### config.mk
export PLATFORM = asap7
export DESIGN_NAME = apb_event_reporter
export DESIGN_NICKNAME = d
export VERILOG_FILES = /design/src/rtl/apb_event_pkg.sv /design/src/rtl/rr_arbiter.sv /design/src/rtl/apb_event_reporter.sv
export SDC_FILE = /design/constraint.sdc
export NUM_CORES = 1
export LEC_CHECK = 0
export ABC_AREA = 1
export BUFFER_PORTS_ARGS = -buffer_cell BUFx2_ASAP7_75t_R
export CAP_MARGIN = 10
export CORE_MARGIN = 0.5
export CORE_UTILIZATION = 30
export CORNER = WC
export DETAILED_ROUTE_END_ITERATION = 10
export HOLD_SLACK_MARGIN = 10.0
export PLACE_DENSITY_LB_ADDON = 0.3
export REMOVE_ABC_BUFFERS = 1
export SYNTH_ARGS = -nofsm -noshare
export SYNTH_HDL_FRONTEND = slang
export SYNTH_SLANG_ARGS = --single-unit
### constraint.sdc
# times in ps, capacitances in fF
create_clock -name clk -period 1630 [get_ports clk]
set_input_delay 244.5 -clock clk [delete_from_list [all_inputs] [get_ports clk]]
set_output_delay 244.5 -clock clk [all_outputs]
set_load 2 [all_outputs]
### src/rtl/apb_event_pkg.sv
// apb_event_pkg: shared FSM state type and APB bus constants for the event reporter
package apb_event_pkg;

    typedef enum logic [1:0] {IDLE, SETUP, ACCESS} state_t;

    localparam int APB_AW  = 32;
    localparam int APB_DW  = 32;
    localparam int OVF_BIT = 31;

endpackage

### src/rtl/rr_arbiter.sv
// rr_arbiter: round-robin request arbiter; the search starts just after the last grant
//   clk, reset    : clock, asynchronous active-high reset
//   req_i         : per-channel request vector
//   advance_i     : accept the current grant and move the pointer to it
//   grant_valid_o : some request is set
//   grant_idx_o   : granted channel index
module rr_arbiter #(
    parameter int N = 4
) (
    input  logic                 clk,
    input  logic                 reset,
    input  logic [N-1:0]         req_i,
    input  logic                 advance_i,
    output logic                 grant_valid_o,
    output logic [$clog2(N)-1:0] grant_idx_o
);
    localparam int IW = $clog2(N);

    logic [IW-1:0] last_q, j;

    // Walk from farthest to nearest so the nearest request after last_q wins.
    always_comb begin
        grant_valid_o = 1'b0;
        grant_idx_o   = '0;
        j             = '0;
        for (int k = N; k >= 1; k--) begin
            j = IW'((int'(last_q) + k) % N);
            if (req_i[j]) begin
                grant_valid_o = 1'b1;
                grant_idx_o   = j;
            end
        end
    end

    // Reset to the last channel so channel 0 is searched first.
    always_ff @(posedge clk or posedge reset) begin
        if (reset) last_q <= IW'(N - 1);
        else if (advance_i) last_q <= grant_idx_o;
    end

endmodule

### src/rtl/apb_event_reporter.sv
// apb_event_reporter: counts event pulses per channel and reports non-zero counts as APB writes
//   clk, reset         : clock, asynchronous active-high reset
//   event_i            : one pulse per cycle per channel
//   apb_psel_o/penable : APB phase control (SETUP, then ACCESS until pready)
//   apb_pwrite_o       : always 1, the block only writes
//   apb_paddr_o        : ADDR_BASE + channel*ADDR_STRIDE
//   apb_pwdata_o       : {ovf, zero pad, count}
//   apb_pready_i       : completes ACCESS
//   apb_pslverr_i      : slave error, sampled with pready
//   err_o              : sticky slave-error flag
module apb_event_reporter
    import apb_event_pkg::*;
#(
    parameter int                NUM_EVENTS  = 4,
    parameter int                CNT_W       = 16,
    parameter logic [APB_AW-1:0] ADDR_BASE   = 32'hABBA_0000,
    parameter logic [APB_AW-1:0] ADDR_STRIDE = 32'h0001_0000
) (
    input  logic                  clk,
    input  logic                  reset,
    input  logic [NUM_EVENTS-1:0] event_i,
    output logic                  apb_psel_o,
    output logic                  apb_penable_o,
    output logic                  apb_pwrite_o,
    output logic [APB_AW-1:0]     apb_paddr_o,
    output logic [APB_DW-1:0]     apb_pwdata_o,
    input  logic                  apb_pready_i,
    input  logic                  apb_pslverr_i,
    output logic                  err_o
);
    localparam int IW = $clog2(NUM_EVENTS);

    state_t                state_q, state_d;
    logic [CNT_W-1:0]      cnt_q [NUM_EVENTS];
    logic [NUM_EVENTS-1:0] ovf_q, pending, req;
    logic [IW-1:0]         cur_q, grant_idx;
    logic                  grant_valid, capture, err_q;
    logic [APB_AW-1:0]     paddr_q, paddr_d;
    logic [APB_DW-1:0]     pwdata_q, pwdata_d;

    always_comb begin
        pending = '0;
        for (int i = 0; i < NUM_EVENTS; i++) pending[i] = (cnt_q[i] != '0) | ovf_q[i];
    end

    // The channel whose transfer is finishing may not be granted again straight away.
    assign req = (state_q == ACCESS) ? pending & ~(NUM_EVENTS'(1) << cur_q) : pending;

    rr_arbiter #(.N(NUM_EVENTS)) u_arb (
        .clk           (clk),
        .reset         (reset),
        .req_i         (req),
        .advance_i     (capture),
        .grant_valid_o (grant_valid),
        .grant_idx_o   (grant_idx)
    );

    always_comb begin
        capture  = grant_valid && (state_q == IDLE || (state_q == ACCESS && apb_pready_i));
        state_d  = state_q;
        case (state_q)
            IDLE:    state_d = grant_valid ? SETUP : IDLE;
            SETUP:   state_d = ACCESS;
            ACCESS:  state_d = apb_pready_i ? (grant_valid ? SETUP : IDLE) : ACCESS;
            default: state_d = IDLE;
        endcase
        paddr_d           = ADDR_BASE + APB_AW'(grant_idx) * ADDR_STRIDE;
        pwdata_d          = APB_DW'(cnt_q[grant_idx]);
        pwdata_d[OVF_BIT] = ovf_q[grant_idx];
    end

    always_ff @(posedge clk or posedge reset) begin
        if (reset) begin
            state_q  <= IDLE;
            cur_q    <= '0;
            paddr_q  <= '0;
            pwdata_q <= '0;
            err_q    <= 1'b0;
            ovf_q    <= '0;
            for (int i = 0; i < NUM_EVENTS; i++) cnt_q[i] <= '0;
        end else begin
            state_q <= state_d;
            if (capture) begin
                cur_q    <= grant_idx;
                paddr_q  <= paddr_d;
                pwdata_q <= pwdata_d;
            end
            if (state_q == ACCESS && apb_pready_i && apb_pslverr_i) err_q <= 1'b1;
            // A captured channel restarts from its same-cycle event so nothing is dropped.
            for (int i = 0; i < NUM_EVENTS; i++) begin
                if (capture && grant_idx == IW'(i)) begin
                    cnt_q[i] <= event_i[i] ? CNT_W'(1) : '0;
                    ovf_q[i] <= 1'b0;
                end else if (event_i[i]) begin
                    if (&cnt_q[i]) ovf_q[i] <= 1'b1;
                    else cnt_q[i] <= cnt_q[i] + CNT_W'(1);
                end
            end
        end
    end

    assign apb_psel_o    = state_q != IDLE;
    assign apb_penable_o = state_q == ACCESS;
    assign apb_pwrite_o  = 1'b1;
    assign apb_paddr_o   = paddr_q;
    assign apb_pwdata_o  = pwdata_q;
    assign err_o         = err_q;

endmodule

### asap7_excerpts/config.mk
# Some lines of asap7/config.mk
# The design's config.mk overrides what is set with ?=.
export DONT_USE_CELLS          = *x1p*_ASAP7* *xp*_ASAP7*
export DONT_USE_CELLS          += SDF* ICG*
export PLACE_DENSITY ?= 0.60
export MIN_ROUTING_LAYER       ?= M2
export MIN_CLK_ROUTING_LAYER   ?= M4
export MAX_ROUTING_LAYER       ?= M7
### asap7_excerpts/tech.lef
# Some lines of asap7/lef/asap7_tech_1x_201209.lef
LAYER M1
  TYPE ROUTING ;
  DIRECTION VERTICAL ;
  PITCH 0.036 ;
  WIDTH 0.018 ;
END M1
LAYER M2
  TYPE ROUTING ;
  DIRECTION HORIZONTAL ;
  WIDTH 0.018 ;
  PITCH 0.045 0.036 ;
END M2
LAYER M3
  TYPE ROUTING ;
  DIRECTION VERTICAL ;
  PITCH 0.036 ;
  WIDTH 0.018 ;
END M3
LAYER M4
  TYPE ROUTING ;
  DIRECTION HORIZONTAL ;
  PITCH 0.048 ;
  WIDTH 0.024 ;
END M4
LAYER M5
  TYPE ROUTING ;
  DIRECTION VERTICAL ;
  PITCH 0.048 ;
  WIDTH 0.024 ;
END M5
LAYER M6
  TYPE ROUTING ;
  DIRECTION HORIZONTAL ;
  PITCH 0.064 ;
  WIDTH 0.032 ;
END M6
LAYER M7
  TYPE ROUTING ;
  DIRECTION VERTICAL ;
  PITCH 0.064 ;
  WIDTH 0.032 ;
  TYPE ROUTING ;
  DIRECTION VERTICAL ;
END M7
# Some lines of asap7/lef/asap7sc7p5t_28_R_1x_220121a.lef
SITE asap7sc7p5t
  CLASS CORE ;
  SIZE 0.054 BY 0.270 ;
END asap7sc7p5t
### asap7_excerpts/setRC.tcl
# Some lines of asap7/setRC.tcl
# Resistance in kohm and capacitance in fF, per um of wire. Final timing uses extracted values instead.
set_layer_rc -layer M2 -resistance 4.62311E-02 -capacitance 1.84542E-01
set_layer_rc -layer M3 -resistance 3.63251E-02 -capacitance 1.53955E-01
set_layer_rc -layer M4 -resistance 2.03083E-02 -capacitance 1.89434E-01
set_layer_rc -layer M5 -resistance 1.93005E-02 -capacitance 1.71593E-01
set_layer_rc -layer M6 -resistance 1.18619E-02 -capacitance 1.76146E-01
set_layer_rc -layer M7 -resistance 1.25311E-02 -capacitance 1.47030E-01
set_wire_rc -signal -resistance 3.23151E-02 -capacitance 1.73323E-01
set_wire_rc -clock -resistance 5.13971E-02 -capacitance 1.44549E-01
### asap7_excerpts/cells.lib
/* Excerpt of the cell library that the flow read, with its values unchanged. Cells: for some kinds
   of gate, the type with the most total area after synthesis of run 1. It also covers part of the
   worst setup path after synthesis of run 1. Some of that path's arcs have their delay table, with
   only the index points near the path's slews and loads. Further tables are examples, with their
   first few index points only. Units and nominal conditions, the same in each file, are given once.
   Everything else is left out. */
/* asap7/lib/NLDM/asap7sc7p5t_AO_RVT_SS_nldm_211120.lib.gz */
library (asap7sc7p5t_AO_RVT_SS_nldm_211120) {
  delay_model : table_lookup;
  capacitive_load_unit (1,ff);
  leakage_power_unit : "1pW";
  time_unit : "1ps";
  voltage_unit : "1V";
  input_threshold_pct_fall : 50;
  input_threshold_pct_rise : 50;
  nom_temperature : 100;
  nom_voltage : 0.63;
  output_threshold_pct_fall : 50;
  output_threshold_pct_rise : 50;
  slew_lower_threshold_pct_fall : 10;
  slew_lower_threshold_pct_rise : 10;
  slew_upper_threshold_pct_fall : 90;
  slew_upper_threshold_pct_rise : 90;
  operating_conditions (PVT_0P63V_100C) {
    process : 1;
    temperature : 100;
    voltage : 0.63;
  }
  lu_table_template (delay_template_7x7_x1) {
    variable_1 : input_net_transition;
    variable_2 : total_output_net_capacitance;
  }
  cell (AOI21x1_ASAP7_75t_R) {
    area : 0.11664;
    leakage_power () {
      value : 1808.77;
    }
    pin (Y) {
      direction : output;
      function : "(!A1 * !B) + (!A2 * !B)";
      timing () {
        related_pin : "A2";
        timing_sense : negative_unate;
        timing_type : combinational;
        cell_fall (delay_template_7x7_x1) {
          index_1 ("20, 40");
          index_2 ("2.88, 5.76, 11.52");
          values ( \
            "24.4116, 37.0325, 62.1217", \
            "29.6529, 42.3561, 67.3066" \
          );
        }
      }
    }
    pin (A1) {
      direction : input;
      capacitance : 1.02945;
      rise_capacitance : 1.02081;
      fall_capacitance : 1.02945;
    }
    pin (A2) {
      direction : input;
      capacitance : 0.885352;
      rise_capacitance : 0.885352;
      fall_capacitance : 0.883103;
    }
    pin (B) {
      direction : input;
      capacitance : 1.06635;
      rise_capacitance : 1.06635;
      fall_capacitance : 1.06424;
    }
  }
}
/* asap7/lib/NLDM/asap7sc7p5t_INVBUF_RVT_SS_nldm_220122.lib.gz */
library (asap7sc7p5t_INVBUF_RVT_SS_nldm_211120) {
  lu_table_template (delay_template_7x7_x1) {
    variable_1 : input_net_transition;
    variable_2 : total_output_net_capacitance;
  }
  cell (BUFx6f_ASAP7_75t_R) {
    area : 0.1458;
    pin (Y) {
      direction : output;
      function : "A";
      timing () {
        related_pin : "A";
        timing_sense : positive_unate;
        timing_type : combinational;
        cell_fall (delay_template_7x7_x1) {
          index_1 ("20, 40, 80, 160");
          index_2 ("2.88, 5.76, 11.52, 23.04");
          values ( \
            "28.8082, 32.1925, 37.8381, 47.8333", \
            "35.6888, 39.0962, 44.7122, 54.6717", \
            "45.8207, 49.4843, 55.4354, 65.6246", \
            "59.1864, 63.2342, 69.599, 80.1976" \
          );
        }
      }
    }
    pin (A) {
      direction : input;
      capacitance : 1.11924;
      rise_capacitance : 1.11924;
      fall_capacitance : 1.11802;
    }
  }
  cell (INVx1_ASAP7_75t_R) {
    area : 0.04374;
    pin (Y) {
      direction : output;
      function : "!A";
      timing () {
        related_pin : "A";
        timing_sense : negative_unate;
        timing_type : combinational;
        cell_rise (delay_template_7x7_x1) {
          index_1 ("40, 80");
          index_2 ("0.72, 1.44");
          values ( \
            "20.1677, 26.8262", \
            "26.7299, 36.0015" \
          );
        }
      }
    }
    pin (A) {
      direction : input;
      capacitance : 0.578766;
      rise_capacitance : 0.578766;
      fall_capacitance : 0.578112;
    }
  }
}
/* asap7/lib/NLDM/asap7sc7p5t_OA_RVT_SS_nldm_211120.lib.gz */
library (asap7sc7p5t_OA_RVT_SS_nldm_211120) {
  cell (OAI21x1_ASAP7_75t_R) {
    area : 0.11664;
    leakage_power () {
      value : 1909.21;
    }
    pin (Y) {
      direction : output;
      function : "(!A1 * !A2) + (!B)";
    }
    pin (A1) {
      direction : input;
      capacitance : 1.02824;
      rise_capacitance : 1.02824;
      fall_capacitance : 1.01848;
    }
    pin (A2) {
      direction : input;
      capacitance : 0.874367;
      rise_capacitance : 0.874367;
      fall_capacitance : 0.872499;
    }
    pin (B) {
      direction : input;
      capacitance : 1.16756;
      rise_capacitance : 1.16664;
      fall_capacitance : 1.16756;
    }
  }
}
/* asap7/lib/NLDM/asap7sc7p5t_SEQ_RVT_SS_nldm_220123.lib */
library (asap7sc7p5t_SEQ_RVT_SS_nldm_220123) {
  lu_table_template (delay_template_7x7) {
    variable_1 : input_net_transition;
    variable_2 : total_output_net_capacitance;
  }
  power_lut_template (passive_power_template_7x1) {
    variable_1 : input_transition_time;
  }
  cell (DFFASRHQNx1_ASAP7_75t_R) {
    area : 0.37908;
    leakage_power () {
      value : 4004.39;
    }
    pin (QN) {
      direction : output;
      function : "IQN";
      timing () {
        related_pin : "CLK";
        timing_sense : non_unate;
        timing_type : rising_edge;
        cell_fall (delay_template_7x7) {
          index_1 ("5, 10");
          index_2 ("1.44, 2.88, 5.76, 11.52");
          values ( \
            "89.6984, 103.894, 124.444, 157.11", \
            "91.5516, 105.75, 126.286, 158.988" \
          );
        }
      }
    }
    pin (CLK) {
      direction : input;
      capacitance : 0.433982;
      rise_capacitance : 0.433982;
      fall_capacitance : 0.433396;
      internal_power () {
        when : "(!D * !RESETN * !SETN * !QN)";
        rise_power (passive_power_template_7x1) {
          index_1 ("5, 10, 20");
          values ( \
            "0.212268, 0.210696, 0.208206" \
          );
        }
      }
    }
    pin (D) {
      direction : input;
      capacitance : 0.527811;
      rise_capacitance : 0.527811;
      fall_capacitance : 0.521693;
    }
    pin (RESETN) {
      direction : input;
      capacitance : 0.704025;
      rise_capacitance : 0.704025;
      fall_capacitance : 0.701066;
    }
    pin (SETN) {
      direction : input;
      capacitance : 1.02641;
      rise_capacitance : 1.02641;
      fall_capacitance : 1.0259;
    }
    ff (IQN,IQNN) {
      clear : "!SETN";
      clocked_on : "CLK";
      next_state : "!D";
      preset : "!RESETN";
    }
  }
}
/* asap7/lib/NLDM/asap7sc7p5t_SIMPLE_RVT_SS_nldm_211120.lib.gz */
library (asap7sc7p5t_SIMPLE_RVT_SS_nldm_211120) {
  lu_table_template (delay_template_7x7_x1) {
    variable_1 : input_net_transition;
    variable_2 : total_output_net_capacitance;
  }
  cell (AND4x2_ASAP7_75t_R) {
    area : 0.11664;
    pin (Y) {
      direction : output;
      function : "(A * B * C * D)";
      timing () {
        related_pin : "A";
        timing_sense : positive_unate;
        timing_type : combinational;
        cell_rise (delay_template_7x7_x1) {
          index_1 ("40, 80");
          index_2 ("1.44, 2.88, 5.76");
          values ( \
            "57.2098, 64.5856, 76.6289", \
            "68.5383, 75.9417, 88.0075" \
          );
        }
      }
    }
    pin (A) {
      direction : input;
      capacitance : 0.551918;
      rise_capacitance : 0.551509;
      fall_capacitance : 0.551918;
    }
    pin (B) {
      direction : input;
      capacitance : 0.510145;
      rise_capacitance : 0.510145;
      fall_capacitance : 0.500609;
    }
    pin (C) {
      direction : input;
      capacitance : 0.506516;
      rise_capacitance : 0.506516;
      fall_capacitance : 0.496073;
    }
    pin (D) {
      direction : input;
      capacitance : 0.524189;
      rise_capacitance : 0.524189;
      fall_capacitance : 0.512559;
    }
  }
  cell (NAND2x1_ASAP7_75t_R) {
    area : 0.08748;
    leakage_power () {
      value : 1019.9;
    }
    pin (Y) {
      direction : output;
      function : "(!A) + (!B)";
    }
    pin (A) {
      direction : input;
      capacitance : 0.924899;
      rise_capacitance : 0.924899;
      fall_capacitance : 0.89242;
    }
    pin (B) {
      direction : input;
      capacitance : 0.924444;
      rise_capacitance : 0.924352;
      fall_capacitance : 0.924444;
    }
  }
  cell (NAND3x1_ASAP7_75t_R) {
    area : 0.16038;
    pin (Y) {
      direction : output;
      function : "(!A) + (!B) + (!C)";
      timing () {
        related_pin : "A";
        timing_sense : negative_unate;
        timing_type : combinational;
        cell_fall (delay_template_7x7_x1) {
          index_1 ("20, 40");
          index_2 ("2.88, 5.76");
          values ( \
            "23.9396, 36.3754", \
            "30.3172, 43.0242" \
          );
        }
      }
    }
    pin (A) {
      direction : input;
      capacitance : 1.2053;
      rise_capacitance : 1.2042;
      fall_capacitance : 1.2053;
    }
    pin (B) {
      direction : input;
      capacitance : 1.17111;
      rise_capacitance : 1.17111;
      fall_capacitance : 1.12726;
    }
    pin (C) {
      direction : input;
      capacitance : 1.11928;
      rise_capacitance : 1.11928;
      fall_capacitance : 1.06684;
    }
  }
  cell (NOR2x1_ASAP7_75t_R) {
    area : 0.08748;
    leakage_power () {
      value : 1352.53;
    }
    pin (Y) {
      direction : output;
      function : "(!A * !B)";
    }
    pin (A) {
      direction : input;
      capacitance : 0.940205;
      rise_capacitance : 0.913092;
      fall_capacitance : 0.940205;
    }
    pin (B) {
      direction : input;
      capacitance : 0.955654;
      rise_capacitance : 0.955654;
      fall_capacitance : 0.953931;
    }
  }
  cell (NOR2x2_ASAP7_75t_R) {
    area : 0.1458;
    pin (Y) {
      direction : output;
      function : "(!A * !B)";
      timing () {
        related_pin : "A";
        timing_sense : negative_unate;
        timing_type : combinational;
        cell_rise (delay_template_7x7_x1) {
          index_1 ("40, 80, 160");
          index_2 ("1.44, 2.88, 5.76, 11.52");
          values ( \
            "21.93, 27.5243, 37.4009, 55.7783", \
            "26.4577, 33.5723, 45.5612, 66.0357", \
            "30.943, 40.4362, 55.9576, 81.1861" \
          );
        }
      }
    }
    pin (A) {
      direction : input;
      capacitance : 1.81013;
      rise_capacitance : 1.75854;
      fall_capacitance : 1.81013;
    }
    pin (B) {
      direction : input;
      capacitance : 1.92722;
      rise_capacitance : 1.92722;
      fall_capacitance : 1.9247;
    }
  }
}
[Yosys cells after proc, flatten, opt, wreduce, memory -nomap -nowiden]
Cells that the tools add are included.
Operators by class
  muxes and demuxes: 53
  bitwise logic cells: 7
  $lt $le $gt $ge: 6
  shift operators: 1
  equality and inequality tests: 9
  reductions and logical operators: 35
  $add $sub $neg: 9
Operators with widths (count)
  16-bit two-way mux: 14
  16-bit by 1-bit adder with 16-bit output, second input constant: 4
  16-bit AND reduction: 4
  16-bit nonzero test: 4
  32-bit by 18-bit adder with 32-bit output, first input constant: 1
  16-bit binary-select mux with 2-bit select: 1
  1-bit two-way mux: 26
  2-bit nonzero test: 9
  2-bit AND reduction: 8
  2-bit by 3-bit < comparator with 1-bit output, second input constant: 5
  1-bit binary-select mux with 2-bit select: 5
  2-bit two-way mux: 5
  2-bit inequality test, second input constant: 4
  1-bit logical AND: 7
  2-bit == test, second input constant: 3
  2-bit case mux with 3 select lines: 1
  2-bit by 1-bit adder with 2-bit output, second input constant: 2
  2-bit adder, second input constant: 2
  4-bit AND: 1
  2-bit by 1-bit == test with 1-bit output, second input constant: 2
  2-bit zero test: 2
  4-bit two-way mux: 1
  4-bit inverter: 1
  1-bit OR: 4
  other kinds (4): 4
Word-level totals
  register bits after elaboration: 124
  output and inout bits: 68
  bits of input ports: 8
  logic and storage cells: 134

[Longest topological paths before layout]
Gate-level depths: netlist of run 1.
  word-level depth: 14
  depth in mapped cells: 16
  gate-level depth less buffers: 15

[By module]
Synthesis of run 1 repeated with hierarchy kept, for this count alone.
Unflattened totals
  cell total of the unflattened synthesis: 872
  area total of the unflattened synthesis: 106.755 um^2
By module, submodules not included
  apb_event_reporter: cells an instance 823, times used 1, area an instance 101.214 um^2, sequential area each 34.875 um^2
  rr_arbiter: cells an instance 49, times used 1, area an instance 5.540 um^2, sequential area each 0.758 um^2

[Worst setup path after synthesis of run 1]
OpenSTA, ideal clock, no wires.
  path type: register to register
  start point: register cnt_q[48] (netlist bit)
  end point: register cnt_q[50] (netlist bit)
  stages on the path, launching flop included: 12
  required time: 1594.2 ps
  clock period less this slack: 603.5 ps
  arrival: 567.7 ps
  path buffers: 1
  slack: 1026.5 ps
  library setup time: 35.8 ps
  path through: DFFASRHQNx1 > NOR2x2 > AND3x1 > AND4x2 > NAND3x1 > NOR3x1 > NAND2x1 > INVx1 > AOI21x1 > BUFx6f > NAND3x1 > AND3x1
Between the ends
  cells in the longest elaborated chain, start to end: 14
  elaborated cells on any way between the ends: 31
  those cells by class: add/sub: 1; eq/ne: 1; mux: 20; bitwise: 2; reduce/logical: 7
Ends and longest elaborated chain
  start, declared: line apb_event_reporter.sv:34  | logic [CNT_W-1:0] cnt_q [NUM_EVENTS];
  start signal, assigned by index: line apb_event_reporter.sv:92  | cnt_q[i] <= event_i[i] ? CNT_W'(1) : '0;
  start signal, assigned by index: line apb_event_reporter.sv:96  | else cnt_q[i] <= cnt_q[i] + CNT_W'(1);
  16-bit nonzero test: line apb_event_reporter.sv:43  | for (int i = 0; i < NUM_EVENTS; i++) pending[i] = (cnt_q[i] != '0) | ovf_q[i];
  1-bit OR: line apb_event_reporter.sv:43
  4-bit AND: line apb_event_reporter.sv:47  | assign req = (state_q == ACCESS) ? pending & ~(NUM_EVENTS'(1) << cur_q) : pending;
  4-bit two-way mux: line apb_event_reporter.sv:47
  1-bit binary-select mux with 2-bit select: line rr_arbiter.sv:28  | if (req_i[j]) begin
  1-bit two-way mux (not written as such): line rr_arbiter.sv:28
  2-bit two-way mux / 1-bit two-way mux (equally long branches) (4 in a row): line rr_arbiter.sv:28
  2-bit zero test / 1-bit logical AND (equally long branches): line apb_event_reporter.sv:91, apb_event_reporter.sv:59
  1-bit logical AND: line apb_event_reporter.sv:91  | if (capture && grant_idx == IW'(i)) begin
  2-bit inequality test (no line) / 2-bit nonzero test (equally long branches)
  2-bit AND reduction (no line)
Several ways; a longest one is shown, not always the timed one. The select of a mux whose other input is x is not followed.
A chain may end at the register's enable or synchronous reset.

[Worst setup path after layout of run 1]
  start point: register cnt_q[63] (netlist bit)
  end point: register cnt_q[59] (netlist bit)
Same word-level chain as after synthesis.

[Cells and area after synthesis of run 1, for the excerpt's cell types]
Instances and area
  DFFASRHQNx1: count 94, area of all instances 35.634 um^2
  NAND2x1: count 150, area of all instances 13.122 um^2
  AOI21x1: count 68, area of all instances 7.932 um^2
  NOR2x1: count 66, area of all instances 5.774 um^2
  OAI21x1: count 37, area of all instances 4.316 um^2
  INVx1: count 98, area of all instances 4.287 um^2
  NAND3x1: count 26, area of all instances 4.170 um^2
  BUFx6f: count 7, area of all instances 1.021 um^2
  NOR2x2: count 4, area of all instances 0.583 um^2
  AND4x2: count 1, area of all instances 0.117 um^2
  other types (24): count 237, area of all instances 23.503 um^2
  total: count 788, area of all instances 100.456 um^2

[Cell delays on the worst setup path before layout of run 1]
OpenSTA, ideal clock, no wires.
Launch
  path type: register to register
  clock arrival at the launching flip-flop: 0.0 ps
Arc by arc
  DFFASRHQNx1: arc CLK to QN, edges rise to fall, slew at the input 0.0 ps, fanout 5, load 5.15 fF, cell delay 118.2 ps, output arrival 118.2 ps
  NOR2x2: arc A to Y, edges fall to rise, slew at the input 81.3 ps, fanout 5, load 3.33 fF, cell delay 35.5 ps, output arrival 153.8 ps
  AND3x1: arc A to Y, edges rise to rise, slew at the input 47.3 ps, fanout 4, load 2.55 fF, cell delay 57.7 ps, output arrival 211.4 ps
  AND4x2: arc A to Y, edges rise to rise, slew at the input 45.3 ps, fanout 4, load 2.67 fF, cell delay 65.0 ps, output arrival 276.5 ps
  NAND3x1: arc A to Y, edges rise to fall, slew at the input 35.4 ps, fanout 4, load 3.61 fF, cell delay 32.1 ps, output arrival 308.5 ps
  NOR3x1: arc A to Y, edges fall to rise, slew at the input 43.9 ps, fanout 4, load 3.03 fF, cell delay 39.4 ps, output arrival 347.9 ps
  NAND2x1: arc B to Y, edges rise to fall, slew at the input 59.0 ps, fanout 5, load 3.28 fF, cell delay 37.3 ps, output arrival 385.2 ps
  INVx1: arc A to Y, edges fall to rise, slew at the input 44.7 ps, fanout 1, load 0.89 fF, cell delay 22.5 ps, output arrival 407.7 ps
  AOI21x1: arc A2 to Y, edges rise to fall, slew at the input 26.3 ps, fanout 8, load 6.79 fF, cell delay 43.2 ps, output arrival 450.9 ps
  BUFx6f: arc A to Y, edges fall to fall, slew at the input 70.4 ps, fanout 10, load 10.24 fF, cell delay 51.6 ps, output arrival 502.5 ps
  NAND3x1: arc A to Y, edges fall to rise, slew at the input 26.3 ps, fanout 2, load 1.27 fF, cell delay 25.3 ps, output arrival 527.8 ps
  AND3x1: arc C to Y, edges rise to rise, slew at the input 42.0 ps, fanout 1, load 0.53 fF, cell delay 40.0 ps, output arrival 567.7 ps
At the end point
  arrival: 567.7 ps
  required time: 1594.2 ps
  slack: 1026.5 ps

==> summary.txt, run 1 <==
Final layout
  – Post-layout instance area: 109 um2
  – Multi-input gate area in the final layout: 53.8 um2
  – Reg area: 35.6 um2
  – Fraction of final layout cells sized beyond drive strength 1: 16.7%
  – Antenna diode instance count: 0
  – Area growth from synthesis to layout: 8.45%
  – Number of inserted filler cells in the final layout: 1626
  – Layout net count: 905

Global routing
  – Busiest layer in global routing: M2
  – Number of global-route vias before repair: 5809
  – Overall global routing resource usage: 6.88%
  – Global-route track usage on M4: 1.37%
  – Overflow left after global routing: 0
  – Fraction of M3 tracks used by global routing: 13.8%
  – Wire length of the first global-routing pass: 3160 um
  – Pin count of the biggest net entering global routing: 66
  – Routing usage on M2: 17.0%

Die
  – Die Width: 19.3 um
  – Die height: 19.3 um
  – IO Count: 76
  – Number of core rows: 67
  – Area of the placeable core: 330 um2
  – Area of the die: 372 um2
  – Effective utilization at floorplan: 30.4%

STA
  – Final Slew Violations: 0
  – F_max: 1.19 GHz
  – Slew margin rel.: 25.5%
  – Worst clock skew: 9.48 ps
  – Slew of the pin with the lowest slew margin: 238 ps
  – Setup-failing EPs final: 0
  – Period minus WS final: 843 ps
  – Unrepaired setup endpoints after global routing: no
  – Hold Violations, Final: 0
  – Part of the cycle the worst path needs: 51.7%
  – Setup TNS: 0 ps

Placement
  – Placed Instance Area: 107 um2
  – # port buffers: 39
  – RD Place Congestion: 0.574
  – Final HPWL from detailed placement: 1560 um

Power
  – Static Leak: 1000 nW
  – Worst vdd ir: 1370 uV
  – Pwr Density: 3890 nW/um2

Yosys
  – Library cells used by synthesis: 34
  – Most numerous cell in the Yosys netlist: NAND2x1
  – Share of the synthesized area in the top cell type: 35.5%
  – Synth Cell Area: 100 um2
  – Post-synthesis async set-or-reset flop share: 100%
  – Avg Synthesized Cell Area: 0.127 um2
  – Dominant synthesized flop cell: DFFASRHQNx1
  – Share of the yosys chip area belonging to registers: 35.5%
  – Top cell types by occurrence after synthesis: NAND2x1, INVx1, DFFASRHQNx1
  – Number of synthesized register bits: 94
  – Post-synthesis cell type with the largest combined area: DFFASRHQNx1
  – Total of warnings raised by yosys: 1
  – Synth Instances: 788
  – Dominant cells by area after synthesis: DFFASRHQNx1, NAND2x1, AOI21x1, NOR2x1, OAI21x1

Clock tree
  – Resized Gates After CTS: 0
  – Bufs on Longest Clock Path: 2
  – Total number of H-tree levels: 3
  – Root buf cell: BUFx4
  – Post-CTS setup repair buffer count: 0
  – Number of sinks driven by the clock tree: 94
  – CTS tree: built
  – Number of buffers added to fix hold violations after cts: 0
  – Clk Latency, worst-skew pair: 100 ps
  – Clock transition at path regs: 48 ps
  – Number of clock buffers inserted by TritonCTS: 9

Worst setup path
  – Critical path endpoint category: flop
  – Largest delay share family, worst path: simple AND/OR/NAND/NOR gates
  – Worst R2R Setup Slack: 787 ps
  – Kind of start point of the critical path: flop
  – Worst reg2reg path depth: 16
  – CP Launch Point: cnt_q[63]
  – Crit path depth: 16
  – Bufs and invs on worst path: 3
  – Crit Reg-Reg Startpoint: cnt_q[63]
  – Critical-path cell list: NAND2x1, NOR2x1, NAND3x1, OAI21x1, NOR2x1, NOR2x1, NAND2x1, INVx1, AOI21x1, NAND2x1, NAND2x2, BUFx2, NOR2x2, NOR2x2, INVx2, OAI21x1
  – Worst path arrival time: 915 ps
  – Cell with the largest stage delay on the worst path: DFFASRHQNx1
  – Critical path peak fanout: 19
  – Critical path endpoint: cnt_q[59]
  – Critical register-to-register path endpoint: cnt_q[59]
  – Critical path type: flop to flop
  – Required time of the critical path: 1702 ps
  – Slowest Stage Delay on Critical Path: 148 ps

Run
  – Max cap viols: 0

Route
  – Number of vias per cell after detailed routing: 6.20
  – Initial drt markers: 106
  – DRC violation count after routing: 0
  – Final WL: 2030 um
  – DR vias: 6424
  – Antenna Violating Nets Remaining: 0
  – Routed len/inst: 1.96 um
  – Length of the first detailed-routing pass in iterations: 4

Worst hold path
  – Classification of the worst-slack hold path: flop to flop

Status
  – Status: complete, no violations
-- layer usage --
layer / wire, um / vias up
M1: - / 2516
M2: 889 / 3631
M3: 1010 / 215
M4: 88 / 62
M5: 43 / 0
M6: 0 / 0
M7: 0 / -
-- stage by stage --
stage | power [mW] | utilization [%] | setup WS, ps | instances | hold slack [ps]
2_1_floorplan | 0.344 | - | 810 | 841 | 78.2
3_3_place_gp | 0.392 | 32.4 | 797 | 1020 | 82.7
3_5_place_dp | 0.393 | 32.4 | 791 | 1020 | 82.0
4_1_cts | 0.427 | 33.0 | 787 | 1036 | 82.1
5_1_grt | 0.445 | 33.0 | 748 | 1036 | 85.2
6_report | 0.423 | 33.0 | 787 | 1036 | 82.7
-- flip-flops by register name (all words and copies together) (netlist names) --
| name | cells |
|---|---|
| cnt_q | 64 |
| apb_paddr_o | 3 |
| state_q | 2 |
| u_arb.last_q | 2 |
| ovf_q | 4 |
| apb_pwdata_o | 17 |
| cur_q | 1 |
| err_o | 1 |
-- cells in the final DEF, fill, tap and decap left out, types with 2 or more instances in the layout --
| master | count |
|---|---|
| INVx4 | 2 |
| AOI21x1 | 68 |
| BUFx4 | 9 |
| NAND3x1 | 26 |
| TIELOx1 | 35 |
| NOR3x1 | 2 |
| INVx1 | 97 |
| OAI22x1 | 5 |
| OA21x2 | 6 |
| NOR2x1 | 66 |
| NAND2x2 | 8 |
| AND4x1 | 3 |
| AND2x2 | 37 |
| BUFx2 | 45 |
| AOI211x1 | 5 |
| DFFASRHQNx1 | 94 |
| TIEHIx1 | 95 |
| INVx2 | 5 |
| OR3x1 | 14 |
| NAND2x1 | 150 |
| OR4x1 | 2 |
| AO21x1 | 27 |
| OAI21x1 | 37 |
| XNOR2x2 | 7 |
| AOI221x1 | 2 |
| AND3x1 | 22 |
| XOR2x2 | 18 |
| NOR2x2 | 4 |
| BUFx10 | 3 |
| INVx3 | 2 |
-- where the power goes --
part | total, mW | switching [mW] | internal, mW
registers | 0.103 | 0.0281 | 0.0744
logic | 0.285 | 0.186 | 0.0983
clock network | 0.0353 | 0.0191 | 0.0162
total | 0.423 | 0.233 | 0.189
-- cell type report --
class / count / share of cell area (%)
clock buffers: 13 / 1.57
clock inverters: 3 / 0.241
inverters: 104 / 4.31
multi-input cells: 513 / 49.4
flip-flops and latches: 94 / 32.7
well taps: 134 / 3.59
tie cells: 130 / 5.22
repair buffers: 45 / 3.01
-- logic make-up after synthesis --
logic type,Yosys count,share of synthesized area [%]
compound gates,151,17.3
xor+xnor,25,3.99
buf+inv,179,10.9
flops,94,35.5
other cells,2,0.0871
simple gates,337,32.2
-- worst min-delay path by stage --
| stage | slack [ps] | start | cells past startpoint | to |
|---|---|---|---|---|
| final | 83 | apb_paddr_o[29] | 1 | apb_paddr_o[29] |
| after floorplan | 78 | apb_paddr_o[29] | 1 | apb_paddr_o[29] |
| after global placement | 83 | apb_paddr_o[29] | 1 | apb_paddr_o[29] |
| after detailed placement | 82 | apb_paddr_o[29] | 1 | apb_paddr_o[29] |
| after CTS | 82 | apb_paddr_o[29] | 1 | apb_paddr_o[29] |
| after global routing | 85 | apb_paddr_o[29] | 1 | apb_paddr_o[29] |
Note: power is estimated with default switching activity, not from simulation.
==> run 2: changes to the inputs <==
--- a/config.mk
+++ b/config.mk
@@ -5,7 +5,7 @@
 export SDC_FILE = /design/constraint.sdc
 export NUM_CORES = 1
 export LEC_CHECK = 0
-export ABC_AREA = 1
+export ABC_AREA = 0
 export BUFFER_PORTS_ARGS = -buffer_cell BUFx2_ASAP7_75t_R
 export CAP_MARGIN = 10
 export CORE_MARGIN = 0.5
==> constraint.sdc (replaced) <==
# times in ps, capacitances in fF
create_clock -name clk -period 750 [get_ports clk]
set_input_delay 112.5 -clock clk [delete_from_list [all_inputs] [get_ports clk]]
set_output_delay 112.5 -clock clk [all_outputs]
set_load 2 [all_outputs]
==> run 2 against run 1 <==
Compared with the run above: design area is 11% lower; die area fell by 13%; via count decreased by 1.9%; global-route usage grew 0.50 points; synthesized area decreased by 14%; count of clock-buffer cells in the layout is 1 higher; clock power grew 96%; largest power group unchanged; sequential cell count did not move.
==> summary.txt, run 2 <==
Final layout
  – Post-layout instance area: 96.5 um2 (-11%)
  – Area growth from synthesis to layout: 11.3%
  – Flip-flop count of the largest register, all copies and words added: 64 (unchanged)
  – Antenna diode instance count: 0 (unchanged)
  – Number of inserted filler cells in the final layout: 1369 (-16%)
  – Post-layout util: 34.0% (+1.0 points)
  – Top register by number of flip-flops: cnt_q
  – Highest-count cells in the layout ignoring fill and taps: TIEHIx1, DFFASRHQNx1, BUFx2, INVx1, AND4x1
  – Fraction of final layout cells sized beyond drive strength 1: 24.5% (+7.8 points)
  – Layout net count: 756 (-16%)
  – Commonest non-fill, non-tap cell in the layout: TIEHIx1

Worst setup path
  – Required time of the critical path: 839 ps (-863 ps)
  – Kind of start point of the critical path: flop
  – Worst path arrival time: 795 ps (-120 ps)
  – Critical path endpoint category: flop
  – Critical path type: flop to flop
  – Critical path peak fanout: 16 (-3)

Yosys
  – Most numerous cell in the Yosys netlist: DFFASRHQNx1
  – Post-synthesis cell type with the largest combined area: DFFASRHQNx1
  – Complex-gate fraction of the synthesized area: 18.0% (+0.67 points)
  – Number of synthesized register bits: 94 (unchanged)
  – Dominant combinational cell family by area after synthesis: simple AND/OR/NAND/NOR gates
  – Top cell types by occurrence after synthesis: DFFASRHQNx1, BUFx2, INVx1
  – Total of warnings raised by yosys: 1 (unchanged)
  – Dominant synthesized flop cell: DFFASRHQNx1
  – Dominant cells by area after synthesis: DFFASRHQNx1, BUFx2, AND4x1, AND3x1, AND2x2
  – Synth Cell Area: 86.8 um2 (-14%)
  – Post-synthesis async set-or-reset flop share: 100% (unchanged)
  – Fraction of the mapped netlist area in adder cells: 0% (unchanged)
  – Share of the yosys chip area belonging to registers: 41.1% (+5.6 points)
  – Synth Instances: 625 (-21%)
  – Share of the synthesized area in the top cell type: 41.1% (+5.6 points)
  – Avg Synthesized Cell Area: 0.139 um2 (+8.9%)
  – Library cells used by synthesis: 38 (+12%)
  – Simple logic cell fraction of the synthesized area: 27.2% (-5.1 points)
  – Xor and xnor fraction of the mapped netlist area: 3.51% (-0.48 points)

Clock tree
  – Bufs on Longest Clock Path: 2 (unchanged)
  – Number of clock buffers inserted by TritonCTS: 9 (unchanged)
  – Resized Gates After CTS: 0 (unchanged)
  – Clk Latency, worst-skew pair: 97 ps (-3 ps)
  – Number of sinks driven by the clock tree: 94 (unchanged)
  – Number of buffers added to fix hold violations after cts: 0 (unchanged)
  – Post-CTS setup repair buffer count: 0 (unchanged)
  – Clock transition at path regs: 41 ps (-6 ps)
  – Root buf cell: BUFx4
  – CTS tree: built
  – Total number of H-tree levels: 3 (unchanged)

STA
  – Part of the cycle the worst path needs: 94.1% (+42 points)
  – F_max: 1.42 GHz (+19%)
  – Final Slew Violations: 0 (unchanged)
  – Unrepaired setup endpoints after global routing: no
  – Final setup margin: 43.9 ps (-744 ps)
  – Worst hold margin: 60.7 ps (-22.0 ps)
  – Hold Violations, Final: 0 (unchanged)
  – Worst clock skew: 8.46 ps (-1.02 ps)
  – Slew of the pin with the lowest slew margin: 238 ps (-0.384 ps)
  – Slew margin rel.: 25.7% (+0.12 points)
  – Period minus WS final: 706 ps (-136 ps)
  – Setup TNS: 0 ps (unchanged)
  – Setup-failing EPs final: 0 (unchanged)

Die
  – Number of core rows: 62 (-7.5%)
  – Area of the placeable core: 284 um2 (-14%)
  – Die Width: 18.0 um (-6.7%)
  – Area of the die: 324 um2 (-13%)
  – Die height: 18.0 um (-6.7%)
  – Effective utilization at floorplan: 30.6% (+0.14 points)
  – IO Count: 76 (unchanged)

Power
  – Sw Ratio: 46.1% (-9.0 points)
  – Design internal power: 0.393 mW (+110%)
  – Clock share of power: 9.4% (+1.1 points)
  – Static Leak: 923 nW (-7.8%)
  – Pwr Density: 7580 nW/um2 (+95%)
  – Total net switching power: 0.338 mW (+45%)
  – Part of the power in combinational logic: 60.9% (-6.5 points)
  – Worst vdd ir: 1980 uV (+44%)
  – Sequential cell fraction of total power: 29.7% (+5.4 points)

Placement
  – Pre-CTS setup slack: 63.5 ps (-728 ps)
  – RD Place Congestion: 0.595 (+3.7%)
  – # port buffers: 39 (unchanged)
  – Final HPWL from detailed placement: 1500 um (-3.8%)
  – Placed Instance Area: 94.8 um2 (-11%)

Route
  – Length of the first detailed-routing pass in iterations: 4 (unchanged)
  – Number of vias per cell after detailed routing: 7.20 (+16%)
  – Initial drt markers: 226 (+110%)
  – DRC violation count after routing: 0 (unchanged)
  – Antenna Violating Nets Remaining: 0 (unchanged)
  – Final WL: 1970 um (-3.2%)
  – Routed len/inst: 2.25 um (+15%)
  – DR vias: 6303 (-1.9%)

Global routing
  – Overall global routing resource usage: 7.38% (+0.50 points)
  – Pin count of the biggest net entering global routing: 65 (-1.5%)
  – Wire length of the first global-routing pass: 2960 um (-6.4%)
  – Overflow left after global routing: 0 (unchanged)
  – Number of global-route vias before repair: 5373 (-7.5%)

Status
  – Status: complete, no violations

Worst hold path
  – Classification of the worst-slack hold path: input pin to flop

Run
  – Max cap viols: 0 (unchanged)
run 2: worst paths after layout:
check / startpoint / end / slack (ps) / cells past startpoint
worst max-delay path: cnt_q[37] / cnt_q[57] / 44 / 7
min in group asynchronous: reset / cnt_q[33] / 61 / 2
worst min-delay path: apb_pready_i / state_q[1] / 61 / 3
worst min register to register: err_o / err_o / 98 / 2
worst max register to register: cnt_q[37] / cnt_q[57] / 44 / 7
max in group asynchronous: reset / cnt_q[52] / 511 / 3
run 2: area by class of cell:
cell class	count	area, um2	share of cell area, %
Tap cell	124	3.62	3.75
Tie cell	130	5.69	5.89
Timing Repair Buffer	67	5.02	5.19
Inverter	60	2.68	2.78
Sequential cell	94	35.6	36.9
Clock buffer	14	1.72	1.78
Multi-Input combinational cell	386	42.2	43.7
run 2: worst max-delay path, stage by stage, from the launching register on:
cell and delay (ps):
DFFASRHQNx1 119, AND4x1 62, AND5x1 82, AO21x1 59
AO211x2 94, AND3x1 101, NAND2x1 82, OA211x2 93
run 2: power groups by stage:
| stage | Clock, mW | Sequential [mW] | Combinational [mW] |
|---|---|---|---|
| after global routing | 0.0733 | 0.221 | 0.466 |
| after CTS | 0.0704 | 0.217 | 0.444 |
| after detailed placement | 0 | 0.220 | 0.443 |
| after global placement | 0 | 0.220 | 0.444 |
| final | 0.0691 | 0.218 | 0.446 |
| after floorplan | 0 | 0.215 | 0.346 |
run 2: cells by family after synthesis:
kind of cell	after synthesis
buf+inv	143
flops	94
other cells	2
compound gates	119
xor+xnor	19
simple gates	248
run 2: routing by layer:
metal | vias to the layer above | routed length, um | track usage [%]
M3 | 376 | 916 | 14.1
M2 | 3575 | 862 | 18.9
M6 | 0 | 1 | 0
M1 | 2286 | - | -
M4 | 62 | 141 | 1.11
M7 | - | 0 | 0
M5 | 4 | 46 | 2.00
run 2: per-stage QoR:
step	power [mW]	std cells
5_1_grt	0.760	875
3_5_place_dp	0.662	861
3_3_place_gp	0.664	861
4_1_cts	0.731	875
6_report	0.732	875
2_1_floorplan	0.561	670
==> run 3: changes to the inputs <==
--- a/config.mk
+++ b/config.mk
@@ -8,6 +8,7 @@
 export ABC_AREA = 0
 export BUFFER_PORTS_ARGS = -buffer_cell BUFx2_ASAP7_75t_R
 export CAP_MARGIN = 10
+export CORE_ASPECT_RATIO = 1.25
 export CORE_MARGIN = 0.5
 export CORE_UTILIZATION = 30
 export CORNER = WC
@@ -17,4 +18,6 @@
 export REMOVE_ABC_BUFFERS = 1
 export SYNTH_ARGS = -nofsm -noshare
 export SYNTH_HDL_FRONTEND = slang
+export SYNTH_HIERARCHICAL = 1
+export SYNTH_MINIMUM_KEEP_SIZE = 0
 export SYNTH_SLANG_ARGS = --single-unit
==> constraint.sdc (replaced) <==
# times in ps, capacitances in fF
create_clock -name clk -period 630 [get_ports clk]
set_input_delay 94.5 -clock clk [delete_from_list [all_inputs] [get_ports clk]]
set_output_delay 94.5 -clock clk [all_outputs]
set_load 2 [all_outputs]
==> run 3 against run 2 <==
Compared with the run above: the run now ends with negative setup slack unresolved; maximum frequency decreased by 1.5%; via count increased by 4.6%; hold slack got worse by 39 ps; non-clock buffer count rose by 97; clock power is 11% higher; wire length up 1.4%; setup slack lost 130 ps; largest power group unchanged; sequential cell count unchanged; global-route usage up 0.17 points; critical path depth up 6; die area shrank 1.2%; first-iteration DRC count shrank 28%.
==> summary.txt, run 3 <==
Worst setup path
  – Critical-path cell list: AND4x1, AND5x1, AND4x1, AND4x1, AOI21x1, BUFx3, AO221x2, AO21x2, BUFx6f, OA211x2, AO21x1, AO32x1, AO21x1
  – Kind of start point of the critical path: flop
  – Worst reg2reg path depth: 13 (+6)
  – Required time of the critical path: 723 ps (-116 ps)
  – Bufs and invs on worst path: 2 (+2)
  – Critical path endpoint category: flop
  – Critical register-to-register path endpoint: apb_pwdata_o[2]
  – Crit Reg-Reg Startpoint: cnt_q[47]
  – Worst R2R Setup Slack: -87 ps (-131 ps)
  – Largest delay share family, worst path: compound AO/OA/AOI/OAI gates
  – Cell with the largest stage delay on the worst path: DFFASRHQNx1
  – Slowest Stage Delay on Critical Path: 99 ps (-20 ps)
  – Critical path type: flop to flop
  – Critical path peak fanout: 6 (-10)
  – Critical path's most frequent cell: AND4x1
  – Worst path arrival time: 810 ps (+15 ps)

STA
  – Part of the cycle the worst path needs: 114% (+20 points)
  – Slew of the pin with the lowest slew margin: 207 ps (-30.4 ps)
  – Unrepaired setup endpoints after global routing: yes
  – Setup-failing EPs final: 87 (+87)
  – F_max: 1.39 GHz (-1.5%)
  – Hold Violations, Final: 0 (unchanged)
  – Final setup margin: -87.0 ps (-131 ps)
  – Final Slew Violations: 0 (unchanged)
  – Worst clock skew: 9.77 ps (+1.30 ps)
  – Slew margin rel.: 35.2% (+9.5 points)
  – Period minus WS final: 717 ps (+10.9 ps)
  – Worst hold margin: 22.2 ps (-38.5 ps)

Power
  – Design internal power: 0.597 mW (+52%)
  – Sequential cell fraction of total power: 21.6% (-8.1 points)
  – Part of the power in combinational logic: 70.9% (+10 points)
  – Pwr Density: 9550 nW/um2 (+26%)
  – Sw Ratio: 41.1% (-5.0 points)
  – Clock share of power: 7.5% (-1.9 points)
  – Total net switching power: 0.417 mW (+24%)
  – Worst vdd ir: 4200 uV (+110%)
  – Static Leak: 1120 nW (+22%)

Run
  – Max cap viols: 0 (unchanged)

Clock tree
  – CTS tree: built
  – Clk Latency, worst-skew pair: 102 ps (+5 ps)
  – Number of sinks driven by the clock tree: 94 (unchanged)
  – Number of clock buffers inserted by TritonCTS: 9 (unchanged)
  – Root buf cell: BUFx4
  – Clock transition at path regs: 44 ps (+2 ps)
  – Bufs on Longest Clock Path: 2 (unchanged)
  – Total number of H-tree levels: 3 (unchanged)

Global routing
  – Overflow left after global routing: 0 (unchanged)
  – Number of global-route vias before repair: 5866 (+9.2%)
  – Overall global routing resource usage: 7.55% (+0.17 points)
  – Wire length of the first global-routing pass: 3030 um (+2.2%)
  – Pin count of the biggest net entering global routing: 54 (-17%)

Route
  – DR vias: 6592 (+4.6%)
  – DRC violation count after routing: 0 (unchanged)
  – Routed length on M4: 121 um (-14%)
  – Routed len/inst: 1.97 um (-12%)
  – Antenna Violating Nets Remaining: 0 (unchanged)
  – Number of vias per cell after detailed routing: 6.52 (-9.5%)
  – Initial drt markers: 163 (-28%)
  – M3 wire len: 1060 um (+16%)
  – Length of the first detailed-routing pass in iterations: 4 (unchanged)
  – Wire length the detailed router placed on M2: 750 um (-13%)
  – Final WL: 2000 um (+1.4%)

Final layout
  – Fraction of final layout cells sized beyond drive strength 1: 35.1% (+11 points)
  – Layout net count: 876 (+16%)
  – Top register by number of flip-flops: cnt_q
  – Antenna diode instance count: 0 (unchanged)
  – Flip-flop count of the largest register, all copies and words added: 64 (unchanged)
  – Post-layout util: 37.9% (+3.8 points)
  – Highest-count cells in the layout ignoring fill and taps: BUFx2, TIEHIx1, DFFASRHQNx1, INVx1, AO21x1
  – Area growth from synthesis to layout: 24.2%
  – Commonest non-fill, non-tap cell in the layout: BUFx2
  – Post-layout instance area: 106 um2 (+10%)

Yosys
  – Avg Synthesized Cell Area: 0.132 um2 (-4.8%)
  – Library cells used by synthesis: 37 (-2.6%)
  – Share of the yosys chip area belonging to registers: 41.6% (+0.56 points)
  – Dominant synthesized flop cell: DFFASRHQNx1
  – Post-synthesis async set-or-reset flop share: 100% (unchanged)
  – Number of synthesized register bits: 94 (unchanged)
  – Dominant cells by area after synthesis: DFFASRHQNx1, BUFx2, AO21x1, INVx1, XNOR2x2
  – Synth Cell Area: 85.6 um2 (-1.3%)
  – Share of the synthesized area in the top cell type: 41.6% (+0.56 points)
  – Top cell types by occurrence after synthesis: DFFASRHQNx1, INVx1, BUFx2
  – Post-synthesis cell type with the largest combined area: DFFASRHQNx1
  – Most numerous cell in the Yosys netlist: DFFASRHQNx1
  – Total of warnings raised by yosys: 33 (+32)
  – Synth Instances: 648 (+3.7%)

Worst hold path
  – Classification of the worst-slack hold path: input pin to asynchronous set/reset pin

Placement
  – Placed Instance Area: 100 um2 (+5.7%)
  – # port buffers: 39 (unchanged)
  – Final HPWL from detailed placement: 1510 um (+1.0%)
  – RD Place Congestion: 0.565 (-5.1%)

Die
  – Die Width: 16.1 um (-11%)
  – Die height: 19.9 um (+10%)
  – IO Count: 76 (unchanged)
  – Effective utilization at floorplan: 30.5% (-0.071 points)
  – Number of core rows: 69 (+11%)
  – Area of the placeable core: 281 um2 (-1.1%)
  – Area of the die: 320 um2 (-1.2%)

Status
  – Failing checks: negative setup slack
  – Status: finished, violations left
run 3: cell count changes in the layout (fill, tap and decap cells not counted), sizes merged, moves of 16 or more:
| cell | previous run | this run |
|---|---|---|
| BUF | 81 | 174 |
| INV | 60 | 91 |
| AND4 | 46 | 23 |
| AO21 | 15 | 52 |
| AOI211 | 17 | 1 |
run 3: kinds of logic after synthesis:
logic type | synth area share, %
simple gates | 25.1
buf+inv | 11.7
compound gates | 17.1
flops | 41.6
xor+xnor | 4.31
other cells | 0.153
run 3: area by class of cell:
class	instances	area, um2
clock buffer	10	0.991
clock inverter	6	0.569
fill	1477	174
inverter	85	3.98
multi-input combinational	384	40.5
sequential	94	35.6
tap	138	4.02
tie	130	5.69
timing repair buffer	164	14.9
run 3: through the flow:
| stage | worst slack, ps | power (mW) | TNS (ps) | cells |
|---|---|---|---|---|
| finish | -87.0 | 1.02 | -4616 | 1011 |
| global route | -99.1 | 1.05 | -5861 | 1011 |
| CTS | -85.1 | 0.961 | -4586 | 1005 |
| detailed placement | -93.0 | 0.818 | -5026 | 978 |
| global placement | -92.2 | 0.817 | -4945 | 978 |
| floorplan | -309 | 0.625 | -19033 | 693 |
run 3: tightest hold or removal path: cells and delay by family:
family                 cells  cell delay [ps]
buffers and inverters      3               76
run 3: power groups by stage:
stage                     Sequential (mW)  Combinational, mW  Clock, mW
final                               0.219              0.719     0.0766
after global routing                0.222              0.746     0.0827
after CTS                           0.220              0.663     0.0785
after detailed placement            0.223              0.595          0
after global placement              0.223              0.594          0
after floorplan                     0.249              0.376          0
run 3: worst max-delay path by stage:
stage	from	slack (ps)	depth (start not counted)	endpoint
2_1_floorplan	cnt_q[16]	-309	13	cnt_q[22]
3_3_place_gp	cnt_q[47]	-92	13	apb_pwdata_o[2]
3_5_place_dp	cnt_q[47]	-93	13	apb_pwdata_o[2]
4_1_cts	cnt_q[47]	-85	14	apb_pwdata_o[2]
5_1_grt	cnt_q[47]	-99	14	apb_pwdata_o[3]
6_report	cnt_q[47]	-87	13	apb_pwdata_o[2]
run 3: what timing repair did:
| action | 4_1_cts | 5_1_grt |
|---|---|---|
| pin swaps | 20 | 9 |
| hold endpoints to repair | 2 | 0 |
| resized for setup | 46 | 38 |
| hold buffers | 1 | 0 |
| endpoints found under the setup margin | 89 | 90 |
| setup buffers | 9 | 6 |
| cloned | 2 | 1 |
run 3: routing by layer:
layer | share of wire, % | global-route usage [%] | vias to the layer above
M5 | 3.0 | 2.15 | 2
M6 | 0 | 0 | 0
M1 | - | - | 2491
M7 | 0 | 0 | -
M4 | 6.1 | 1.32 | 56
M2 | 38 | 16.3 | 3736
M3 | 53 | 16.7 | 307
